<file path="src/rtl/seg7_pkg.sv">
// Shared constants, scan-state encoding and glyph lookup for the 7-segment scan controller.
// Segment vectors are ordered [0:6] = a..g and are active-low (0 = segment lit).
package seg7_pkg;

    // All segments dark.
    localparam logic [0:6] SEG_OFF  = 7'h7F;

    // Only segment g lit; shown for non-decimal codes 10..15.
    localparam logic [0:6] SEG_DASH = 7'b1111110;

    // Glyphs for 0..9, written a..g from MSB to LSB.
    localparam logic [0:6] SEG_0 = 7'b0000001;
    localparam logic [0:6] SEG_1 = 7'b1001111;
    localparam logic [0:6] SEG_2 = 7'b0010010;
    localparam logic [0:6] SEG_3 = 7'b0000110;
    localparam logic [0:6] SEG_4 = 7'b1001100;
    localparam logic [0:6] SEG_5 = 7'b0100100;
    localparam logic [0:6] SEG_6 = 7'b0100000;
    localparam logic [0:6] SEG_7 = 7'b0001111;
    localparam logic [0:6] SEG_8 = 7'b0000000;
    localparam logic [0:6] SEG_9 = 7'b0000100;

    // Phase within a digit slot: blanking gap first, then the digit is driven.
    typedef enum logic {
        GAP  = 1'b0,
        SHOW = 1'b1
    } scan_state_e;

    // Map a 4-bit code to its active-low segment pattern.
    function automatic logic [0:6] seg_glyph(input logic [3:0] code);
        logic [0:6] seg;
        case (code)
            4'd0:    seg = SEG_0;
            4'd1:    seg = SEG_1;
            4'd2:    seg = SEG_2;
            4'd3:    seg = SEG_3;
            4'd4:    seg = SEG_4;
            4'd5:    seg = SEG_5;
            4'd6:    seg = SEG_6;
            4'd7:    seg = SEG_7;
            4'd8:    seg = SEG_8;
            4'd9:    seg = SEG_9;
            default: seg = SEG_DASH;
        endcase
        return seg;
    endfunction

endpackage

</file>
<file path="src/rtl/seg7_decode.sv">
// Combinational BCD to active-low 7-segment decoder; codes 10..15 render as a dash.
module seg7_decode
    import seg7_pkg::*;
(
    input  logic [3:0] bcd_i,
    output logic [0:6] seg_o
);

    // Pure table lookup, no state.
    always_comb begin
        seg_o = seg_glyph(bcd_i);
    end

endmodule

</file>
<file path="src/rtl/seg7_scan_ctrl.sv">
// Multiplexed common-anode 7-segment scan controller.
// Snapshots all digits once per frame, blanks for GAP_CYCLES at the start of
// every digit slot, and registers every pin (one cycle behind cnt/idx/snap).
// Optional build macro: LEADING_ZERO_BLANK_EN suppresses leading zero digits
// (digit 0 is always shown; a digit with its decimal point requested is shown).
// rst is asynchronous active-low; its deassertion must already be synchronous to clk.
module seg7_scan_ctrl
    import seg7_pkg::*;
#(
    parameter int CLK_HZ     = 50_000_000,
    parameter int DIGIT_HZ   = 1_000,
    parameter int N_DIGITS   = 4,
    parameter int GAP_CYCLES = 500
) (
    input  logic                    clk,
    input  logic                    rst,
    input  logic                    enable,
    input  logic [4*N_DIGITS-1:0]   digits_bcd,
    input  logic [N_DIGITS-1:0]     dp_in,
    output logic [N_DIGITS-1:0]     anode,
    output logic [0:6]              display,
    output logic                    dp,
    output logic                    frame_start
);

    localparam int DWELL = CLK_HZ / DIGIT_HZ;
    localparam int CNT_W = (DWELL > 1) ? $clog2(DWELL) : 1;
    localparam int IDX_W = (N_DIGITS > 1) ? $clog2(N_DIGITS) : 1;

    localparam logic [CNT_W-1:0] CNT_LAST = CNT_W'(DWELL - 1);
    localparam logic [CNT_W-1:0] CNT_GAP  = CNT_W'(GAP_CYCLES);
    localparam logic [IDX_W-1:0] IDX_LAST = IDX_W'(N_DIGITS - 1);

    // Scan position and frame snapshot.
    logic [CNT_W-1:0]        cnt_q,     cnt_d;
    logic [IDX_W-1:0]        idx_q,     idx_d;
    logic [4*N_DIGITS-1:0]   snap_q,    snap_d;
    logic [N_DIGITS-1:0]     snap_dp_q, snap_dp_d;

    // Registered pin drivers.
    logic [N_DIGITS-1:0]     anode_q,       anode_d;
    logic [0:6]              display_q,     display_d;
    logic                    dp_q,          dp_d;
    logic                    frame_start_q, frame_start_d;

    // Current-slot view of the snapshot.
    scan_state_e             state;
    logic [3:0]              cur_bcd;
    logic                    cur_dp;
    logic                    cur_blank;
    logic [0:6]              cur_seg;
    logic [N_DIGITS-1:0]     blank_mask;

    // Slot phase follows directly from the position inside the dwell period.
    always_comb begin
        state = (cnt_q < CNT_GAP) ? GAP : SHOW;
    end

    // Select the snapshot nibble, decimal point and suppression flag of the active digit.
    always_comb begin
        cur_bcd   = 4'h0;
        cur_dp    = 1'b0;
        cur_blank = 1'b0;
        for (int i = 0; i < N_DIGITS; i++) begin
            if (idx_q == IDX_W'(i)) begin
                cur_bcd   = snap_q[4*i +: 4];
                cur_dp    = snap_dp_q[i];
                cur_blank = blank_mask[i];
            end
        end
    end

`ifdef LEADING_ZERO_BLANK_EN
    // Walk down from the most significant digit: a zero is leading while everything above it is zero.
    always_comb begin
        logic higher_zero;
        higher_zero = 1'b1;
        blank_mask  = '0;
        for (int i = N_DIGITS - 1; i >= 1; i--) begin
            blank_mask[i] = (snap_q[4*i +: 4] == 4'h0) && higher_zero && !snap_dp_q[i];
            higher_zero   = higher_zero && (snap_q[4*i +: 4] == 4'h0);
        end
    end
`else
    // Every digit is always shown, leading zeros included.
    always_comb begin
        blank_mask = '0;
    end
`endif

    seg7_decode u_decode (
        .bcd_i (cur_bcd),
        .seg_o (cur_seg)
    );

    // Next-state for counters, snapshot and pins; outputs default to blank.
    always_comb begin
        cnt_d         = cnt_q;
        idx_d         = idx_q;
        snap_d        = snap_q;
        snap_dp_d     = snap_dp_q;
        anode_d       = '1;
        display_d     = SEG_OFF;
        dp_d          = 1'b1;
        frame_start_d = 1'b0;

        if (!enable) begin
            // Disabled: park at the start of a frame so re-enable acts like reset release.
            cnt_d = '0;
            idx_d = '0;
        end else begin
            if (cnt_q == CNT_LAST) begin
                cnt_d = '0;
                idx_d = (idx_q == IDX_LAST) ? '0 : idx_q + 1'b1;
            end else begin
                cnt_d = cnt_q + 1'b1;
            end

            // Latch the whole frame at its first cycle so digits never tear mid-frame.
            if (cnt_q == '0 && idx_q == '0) begin
                snap_d        = digits_bcd;
                snap_dp_d     = dp_in;
                frame_start_d = 1'b1;
            end

            if (state == SHOW && !cur_blank) begin
                anode_d   = ~(N_DIGITS'(1) << idx_q);
                display_d = cur_seg;
                dp_d      = ~cur_dp;
            end
        end
    end

    // State and pin registers; reset blanks the display immediately.
    always_ff @(posedge clk or negedge rst) begin
        if (!rst) begin
            cnt_q         <= '0;
            idx_q         <= '0;
            snap_q        <= '0;
            snap_dp_q     <= '0;
            anode_q       <= '1;
            display_q     <= SEG_OFF;
            dp_q          <= 1'b1;
            frame_start_q <= 1'b0;
        end else begin
            cnt_q         <= cnt_d;
            idx_q         <= idx_d;
            snap_q        <= snap_d;
            snap_dp_q     <= snap_dp_d;
            anode_q       <= anode_d;
            display_q     <= display_d;
            dp_q          <= dp_d;
            frame_start_q <= frame_start_d;
        end
    end

    assign anode       = anode_q;
    assign display     = display_q;
    assign dp          = dp_q;
    assign frame_start = frame_start_q;

endmodule

</file>
<file path="config.mk">
export PLATFORM = ihp-sg13g2
export DESIGN_NAME = seg7_scan_ctrl
export DESIGN_NICKNAME = d
export VERILOG_FILES = /design/src/rtl/seg7_pkg.sv /design/src/rtl/seg7_decode.sv /design/src/rtl/seg7_scan_ctrl.sv
export SDC_FILE = /design/constraint.sdc
export NUM_CORES = 1
export LEC_CHECK = 0
export ABC_AREA = 1
export BUFFER_PORTS_ARGS = -buffer_cell sg13g2_buf_2
export CAP_MARGIN = 10
export CORE_MARGIN = 22
export CORE_UTILIZATION = 30
export CTS_BUF_LIST = sg13g2_buf_16
export CTS_CLUSTER_SIZE = 5
export DETAILED_ROUTE_END_ITERATION = 6
export PLACE_DENSITY = 0.55
export SLEW_MARGIN = 0
export SYNTH_ARGS = -nofsm -noshare
export SYNTH_HDL_FRONTEND = slang
export SYNTH_SLANG_ARGS = --single-unit
</file>
<file path="constraint.sdc">
create_clock -name clk -period 1.3 [get_ports clk]
set_input_delay 0.195 -clock clk [delete_from_list [all_inputs] [get_ports clk]]
set_output_delay 0.195 -clock clk [all_outputs]
set_load 0.01 [all_outputs]
</file>
==> impl_metrics.tcl, run 1 <==
set metrics [dict create \
    hold_class "primary input to flop" \
    cts_tree "built" \
    setup_violations 0 \
    layout.nets 328 \
    final_util_pct 37.30 \
    ys_ff_latch 51 \
    tightest_slew_ps 254.1 \
    fanout_violations 0 \
    min_period_ps 1184 \
    r2r_slack_ps 120 \
    path_max_fanout 6 \
    layout-drive-gt1-share_pct 20.13 \
    cp.arrival_ps 1220 \
    p_int_mw 3.703 \
    seq_area_mm2 0.002500 \
    clock_path_buffers 2 \
    start_util_pct 30.35 \
    wl_per_cell_um 23.17 \
    irDropWorstVdd_uv 10790 \
    endpoint_kind "flop" \
    synth_xor_area_share_pct 0.3471 \
    netSwitchingPower_mw 0.7515 \
    ant_nets 0 \
    cts_root_buffer "buf_16" \
    die_w_um 162.1 \
    max_freq_mhz 844.9 \
    die-area_mm2 0.02627 \
    wl_mm 7.135 \
    clock_skew_ps 4.922 \
    hold_violations 0 \
    finalPower_mw 4.455 \
    track_usage_pct 3.769 \
    min-delay-start "digits_bcd[10]" \
    crit_path_start "idx_q[0]" \
    crit_type "flop to flop" \
    fill_cells 876 \
    htreeDepth 3 \
    synthSimpleGateAreaFrac_pct 20.13 \
    maxCapViolCount 0 \
    r2r-start "idx_q[0]" \
    final_cell_mix "dfrbpq_1, inv_1, buf_2" \
    status "finished clean" \
    p_comb_share_pct 10.3 \
    ys_types 21 \
    tap_cells 0 \
    path_buf_inv 1 \
    seq_area_frac_synth_pct 59.74 \
    drc 0 \
    final_cell_count_no_fill 308 \
    path_delay_family "simple AND/OR/NAND/NOR gates" \
    grt_max_degree 9 \
    syn_avg_cell_area_um2 17.43 \
    postCtsHoldBufs 0 \
    areaGrowthSynthToFinish_pct 22.91 \
    required_ps 1330 \
    min_period_over_period_pct 91.05 \
    p_leak_nw 566.7 \
    dp.cells 291 \
    slowest_stage "nor2_1" \
    drv_slew 0 \
    grt_pass1_wl_mm 11.10 \
    synth-compound-area-share_pct 5.897 \
    seq_power_share_pct 56.9 \
    syn-num-nets 263 \
    multi_input_area_mm2 0.001468 \
    dr.pass1.iters 5 \
    relSlewSlack_pct 89.87 \
    power_frac_clock_pct 32.8 \
    cts_sinks 51 \
    via_per_inst 5.679 \
    synth.area.mux_share_pct 7.809 \
    rows 31 \
    core-area_mm2 0.01378 \
    place.detailed.hpwl_mm 5.576 \
    clk_latency_ps 160 \
    synth_comb_area_leader "simple AND/OR/NAND/NOR gates" \
    power_density_mw_per_mm2 866.8 \
    drt_iter0_drc 72 \
    postSynthCellCount 240 \
    swShare_pct 16.87 \
    synth.yosys.warnings 1 \
    grt_pass1_vias 1891 \
    antenna_found_initial 0 \
    syn_area_mm2 0.004182 \
    clkTransAtPathRegs_ps 20 \
    num_vias 1749 \
    wl_metal2_mm 3.757 \
    io_pins 36 \
    grt-ovfl-total 0 \
    cts_made_buffers 9 \
    die_y_um 162.1 \
    crit_chain "nor2_1, a22oi_1, nand3_1, inv_1, nor4_1, nor3_1" \
    setup_tns_ps 0 \
    gp_congestion 0.4870 \
    layout_commonest_cell "dfrbpq_1" \
    critical-path-max-stage-delay_ps 240 \
    wl_metal3_mm 3.273 \
    diodes 0 \
    critPathLaunchType "flop" \
    metal4_wirelength_um 104 \
    io_buffers 35 \
]
## synth_stat cells
cell type	instances	area share (%)
a21o_1	1	0.30
a21oi_1	13	2.8
a22oi_1	4	1.0
buf_1	1	0.17
buf_2	1	0.22
buf_4	1	0.35
dfrbpq_1	51	60
inv_1	41	5.3
mux2_1	18	7.8
nand2_1	23	4.0
nand2b_1	2	0.43
nand3_1	11	2.4
nand4_1	4	1.0
nor2_1	26	4.5
nor2_2	2	0.52
nor2b_1	6	1.3
nor2b_2	2	0.61
nor3_1	21	4.6
nor4_1	3	0.78
o21ai_1	8	1.7
xnor2_1	1	0.35
## cell families after synthesis
kind of cell	count (synthesis)
AND/OR/NAND/NOR	100
buffers and inverters	44
AO/OA/AOI/OAI	26
XOR/XNOR	1
multiplexers	18
flip-flops	51
## final timing paths
path | endpoint | depth (start not counted)
max | display[3] | 6
min | snap_q[10] | 3
max reg2reg | display[3] | 6
min reg2reg | snap_q[9] | 2
max in group asynchronous | snap_q[13] | 3
min in group asynchronous | display[0] | 1
## through the flow
step | hold slack (ps) | instance area [um^2] | setup slack, ps
global route | 194.8 | 5140 | -5.143
CTS | 204.3 | 5077 | 18.89
finish | 206.3 | 5140 | 116.4
floorplan | 272.7 | 4182 | 185.1
detailed placement | 305.0 | 4641 | 26.16
global placement | 304.5 | 4641 | 44.98
## area by class of cell
type,instances,share of cell area (%)
sequential,51,48.64
multi-input combinational,145,28.56
timing repair buffer,57,9.954
clock buffer,9,7.942
inverter,41,4.377
clock inverter,5,0.5295
## what timing repair did
item / in CTS / in global routing
setup buffers: 0 / 3
setup endpoints to repair: 0 / 32
resized for setup: 0 / 9
## per-layer routing
layer	up-vias	track usage (%)	part of all wire, %
Metal4	0	0	1.5
Metal2	768	9.180	53
Metal3	16	6.235	46
Metal5	-	0	0
Metal1	965	-	-
## tightest hold or removal path, cell delays in order
cell and delay [ps]:
buf_2 60, nand2_1 40, o21ai_1 40
## power groups by stage
| stage | registers (mW) | clock network, mW | logic (mW) |
|---|---|---|---|
| after CTS | 2.54 | 1.49 | 0.446 |
| after detailed placement | 2.56 | 0 | 0.442 |
| final | 2.54 | 1.46 | 0.457 |
| after global placement | 2.56 | 0 | 0.436 |
| after floorplan | 2.52 | 0 | 0.326 |
| after global routing | 2.56 | 1.54 | 0.513 |
## state kept, by name, summed over array words and instances, names as in the netlist
register / flops
display: 7
dp: 1
frame_start: 1
snap_dp_q: 4
cnt_q: 16
snap_q: 16
anode: 4
idx_q: 2
(Power assumes the default switching activity.)
==> run 2: changes to the inputs <==
PLACE_DENSITY = 0.57   (was 0.55)
clock period = 1.03 ns   (was 1.3 ns; I/O delays follow)
==> impl_metrics.tcl, run 2 (same netlist as run 1, synthesis figures left out) <==
set metrics [dict create \
    status "complete, but fails checks" \
    violations "setup timing" \
    seq_area_mm2 0.002511 \
    hold_class "primary input to flop" \
    r2r-start "cnt_q[2]" \
    endpoint_kind "flop" \
    swShare_pct 18.80 \
    crit_chain "nand3_1, nor2_2, nand4_1, buf_2, nor2_2, nand4_1, nand2b_1, nor2b_2" \
    irDropWorstVdd_uv 10710 \
    clkTransAtPathRegs_ps 20 \
    dr.pass1.iters 4 \
    die_w_um 162.1 \
    final_util_pct 44.60 \
    ant_nets 0 \
    power_density_mw_per_mm2 978.3 \
    final_cell_mix "buf_1, buf_2, dfrbpq_1" \
    wl_per_cell_um 21.82 \
    setup_ws_ps -128.6 \
    drv_slew 0 \
    tap_cells 0 \
    min_period_over_period_pct 112.5 \
    required_ps 1070 \
    grt-ovfl-total 0 \
    p_comb_share_pct 15.3 \
    io_buffers 35 \
    metal4_wirelength_um 242 \
    path_buf_inv 1 \
    wl_metal2_mm 4.741 \
    grt_pass1_vias 2157 \
    cts_made_buffers 9 \
    hold_violations 0 \
    postCtsHoldBufs 0 \
    rows 31 \
    seq_power_share_pct 53.4 \
    clock_path_buffers 2 \
    gp_congestion 0.4861 \
    tightest_slew_ps 218.0 \
    finalPower_mw 6.012 \
    maxCapViolCount 0 \
    p_leak_nw 513.2 \
    via_per_inst 5.309 \
    cts_root_buffer "buf_16" \
    io_pins 36 \
    clock_skew_ps 3.276 \
    r2r_slack_ps -130 \
    layout.nets 413 \
    cts_sinks 51 \
    grt_pass1_wl_mm 13.26 \
    relSlewSlack_pct 91.31 \
    drc 0 \
    die_y_um 162.1 \
    setup_violations 35 \
    rr_worst_depth 8 \
    fanout_violations 0 \
    min_path_cells 3 \
    core-area_mm2 0.01378 \
    wl_mm 8.620 \
    rsz0062_at_grt "yes" \
    antenna_found_initial 0 \
    place.detailed.hpwl_mm 6.134 \
    grt_max_degree 9 \
    final_cell_count_no_fill 395 \
    min_period_ps 1159 \
    track_usage_pct 4.512 \
    num_vias 2097 \
    path_delay_family "simple AND/OR/NAND/NOR gates" \
    start_util_pct 30.35 \
    crit_type "flop to flop" \
    critical-path-max-stage-delay_ps 190 \
    areaGrowthSynthToFinish_pct 46.94 \
    min_to "snap_q[10]" \
    setup_tns_ps -2941 \
    min-delay-start "digits_bcd[10]" \
    netSwitchingPower_mw 1.130 \
    p_int_mw 4.881 \
    cts_tree "built" \
    diodes 0 \
    layout-drive-gt1-share_pct 34.94 \
    die-area_mm2 0.02627 \
    drt_iter0_drc 84 \
    htreeDepth 3 \
    power_frac_clock_pct 31.3 \
    path_max_fanout 4 \
    clk_latency_ps 160 \
    dp_slack_ps -185.0 \
    r2r_end "cnt_q[15]" \
    crit_cells 8 \
    fill_cells 853 \
    wl_metal3_mm 3.637 \
    layout_commonest_cell "buf_1" \
    max_freq_mhz 863.1 \
    critPathLaunchType "flop" \
    cp.arrival_ps 1200 \
    multi_input_area_mm2 0.001678 \
    dp.cells 347 \
    slowest_stage "dfrbpq_2" \
]
==> run 2: changes by cell type in the layout (fill, tap and decap cells not counted), sizes merged <==
cell / before / now
inv: 46 / 48
buf: 66 / 151
==> run 2: how the worst max path moves through the flow <==
stage | start | endpoint | slack [ps]
3_5_place_dp | idx_q[0] | display[3] | -190
2_1_floorplan | cnt_q[1] | cnt_q[15] | -70
5_1_grt | cnt_q[2] | cnt_q[15] | -200
4_1_cts | cnt_q[5] | snap_q[2] | -110
3_3_place_gp | enable | snap_q[5] | -170
6_report | cnt_q[2] | cnt_q[15] | -130
==> run 2: final cells by class <==
class,instances,share of cell area [%]
clock buffer,9,6.643
clock inverter,7,0.6200
inverter,41,3.986
multi-input combinational,145,27.31
sequential,51,40.86
timing repair buffer,142,20.58
==> run 2: stage by stage <==
step                hold slack (ps)  area, um^2
floorplan                     240.1        4204
global placement              310.2        5091
detailed placement            311.3        5091
CTS                           142.7        5948
global route                  136.9        6145
finish                        155.5        6145
==> run 2: metal layers <==
layer | track usage (%) | vias up | share of wire (%)
Metal2 | 11.47 | 937 | 55
Metal1 | - | 1132 | -
Metal3 | 6.994 | 28 | 42
Metal4 | 0.1396 | 0 | 2.8
Metal5 | 0 | - | 0
==> run 2: power groups by stage <==
stage,clock network [mW],logic [mW],registers [mW]
after global placement,0,0.652,3.22
after floorplan,0,0.418,3.19
final,1.88,0.919,3.21
after CTS,1.91,0.833,3.21
after detailed placement,0,0.668,3.23
after global routing,1.99,1.01,3.23
==> run 2: repair_timing <==
action / 4_1_cts / 5_1_grt
resized for setup: 46 / 32
setup endpoints to repair: 44 / 47
endpoints found under the hold margin: 0 / 0
setup buffers: 30 / 13
pin swaps: 19 / 20
==> run 2: worst min-delay path: cells and delay by family <==
kind	cells	cell delay, ps
buf+inv	1	60
compound gates	1	40
simple gates	1	30
==> run 3: changes to the inputs <==
CAP_MARGIN = unset   (was 10)
CORE_MARGIN = unset   (was 22)
==> impl_metrics.tcl, run 3 (same netlist as run 1, synthesis figures left out) <==
set metrics [dict create \
    cts_tree "built" \
    wl_metal3_mm 3.378 \
    place.detailed.hpwl_mm 5.912 \
    violations "setup timing" \
    grt_max_degree 9 \
    fanout_violations 0 \
    endpoint_kind "flop" \
    die_w_um 153.1 \
    critPathMostFrequentCell "nor2_2" \
    hold_violations 0 \
    setup_tns_ps -1635 \
    gp_congestion 0.4709 \
    io_buffers 35 \
    drv_slew 0 \
    wl_metal2_mm 4.489 \
    min_period_over_period_pct 109.9 \
    min_to "snap_q[9]" \
    layout-drive-gt1-share_pct 31.93 \
    clock_skew_ps 1.883 \
    cp.arrival_ps 1170 \
    required_ps 1070 \
    final_cell_count_no_fill 379 \
    areaGrowthSynthToFinish_pct 43.17 \
    num_vias 1971 \
    drt_iter0_drc 132 \
    clock_path_buffers 2 \
    grt_pass1_wl_mm 12.82 \
    drc 0 \
    power_density_mw_per_mm2 987.8 \
    tap_cells 0 \
    antenna_found_initial 0 \
    p_leak_nw 498.0 \
    die-area_mm2 0.02343 \
    dr.pass1.iters 4 \
    min_period_ps 1132 \
    min-delay-start "digits_bcd[9]" \
    core-area_mm2 0.01334 \
    start_util_pct 31.36 \
    clkTransAtPathRegs_ps 20 \
    r2r_slack_ps -100 \
    irDropWorstVdd_uv 15940 \
    wl_mm 7.934 \
    status "complete, but fails checks" \
    maxCapViolCount 0 \
    path_buf_inv 2 \
    fin_area_mm2 0.005988 \
    path_max_fanout 4 \
    cts_root_buffer "buf_16" \
    tightest_slew_ps 250.6 \
    die_y_um 153.1 \
    setup_ws_ps -101.6 \
    diodes 0 \
    r2r-start "cnt_q[2]" \
    grt_pass1_vias 2103 \
    slowest_stage "dfrbpq_2" \
    final_cell_mix "buf_1, dfrbpq_1, buf_2" \
    dp_slack_ps -145.4 \
    hold_class "primary input to flop" \
    clk_latency_ps 160 \
    rsz0062_at_grt "yes" \
    layout.nets 397 \
    track_usage_pct 4.882 \
    setup_violations 37 \
    grt-ovfl-total 0 \
    min_path_cells 3 \
    r2r_end "idx_q[0]" \
    io_pins 36 \
    path_delay_family "simple AND/OR/NAND/NOR gates" \
    rows 30 \
    wl_per_cell_um 20.93 \
    via_per_inst 5.201 \
    crit_type "flop to flop" \
    htreeDepth 3 \
    critPathLaunchType "flop" \
    critical-path-max-stage-delay_ps 190 \
    metal4_wirelength_um 67 \
    rr_worst_depth 8 \
    layout_commonest_cell "buf_1" \
    relSlewSlack_pct 90.00 \
    crit_chain "nand3_1, nor2_2, buf_1, nand4_1, nor3_2, nor2_2, buf_8, o21ai_1" \
    ant_nets 0 \
    placed_area_mm2 0.005077 \
    max_freq_mhz 883.7 \
    dp.cells 340 \
    cts_sinks 51 \
    cts_made_buffers 9 \
    final_util_pct 44.90 \
]
-- run 3: how the worst max path moves through the flow --
stage / startpoint / end / slack, ps / depth (start not counted)
after floorplan: cnt_q[1] / cnt_q[15] / -70 / 7
after global placement: cnt_q[5] / cnt_q[15] / -130 / 8
after detailed placement: cnt_q[5] / cnt_q[15] / -150 / 8
after CTS: cnt_q[2] / cnt_q[15] / -80 / 7
after global routing: cnt_q[2] / idx_q[0] / -180 / 8
final: cnt_q[2] / idx_q[0] / -100 / 8
-- run 3: layout make-up --
type	instances	area (um^2)
inverter	41	243.1
multi-input combinational	145	1653
fill	801	7348
timing repair buffer	126	1138
sequential	51	2508
clock inverter	7	38.10
clock buffer	9	408.2
-- run 3: report_power, final --
group,internal (mW),switching (mW)
Combinational,0.436,0.392
Sequential,3.10,0.114
Clock,1.29,0.585
Total,4.82,1.09
-- run 3: worst reg2reg max path: cells and delay by family, from the launching register on --
family	cells	stage delay, ps
buffers and inverters	2	170
DFF	1	190
AOI/OAI and AO/OA	1	80
and+or+nand+nor	5	570
-- run 3: repair_timing --
action                                 CTS  global route
pin swaps                               15            10
hold buffers                             0             0
endpoints found under the hold margin    0             0
setup endpoints to repair               42            47
setup buffers                           23             3
gates resized for setup                 39            24
-- run 3: layer usage --
| layer | GRT usage (%) | vias up | share of wire [%] |
|---|---|---|---|
| Metal1 | - | 1110 | - |
| Metal3 | 7.249 | 14 | 43 |
| Metal5 | 0 | - | 0 |
| Metal4 | 0 | 0 | 0.84 |
| Metal2 | 12.98 | 847 | 57 |
-- run 3: per-stage QoR --
step,hold slack (ps),power [mW]
after detailed placement,307.8,3.884
after floorplan,240.1,3.604
after global routing,152.9,6.133
after global placement,303.2,3.867
final,165.9,5.915
after CTS,151.5,5.915
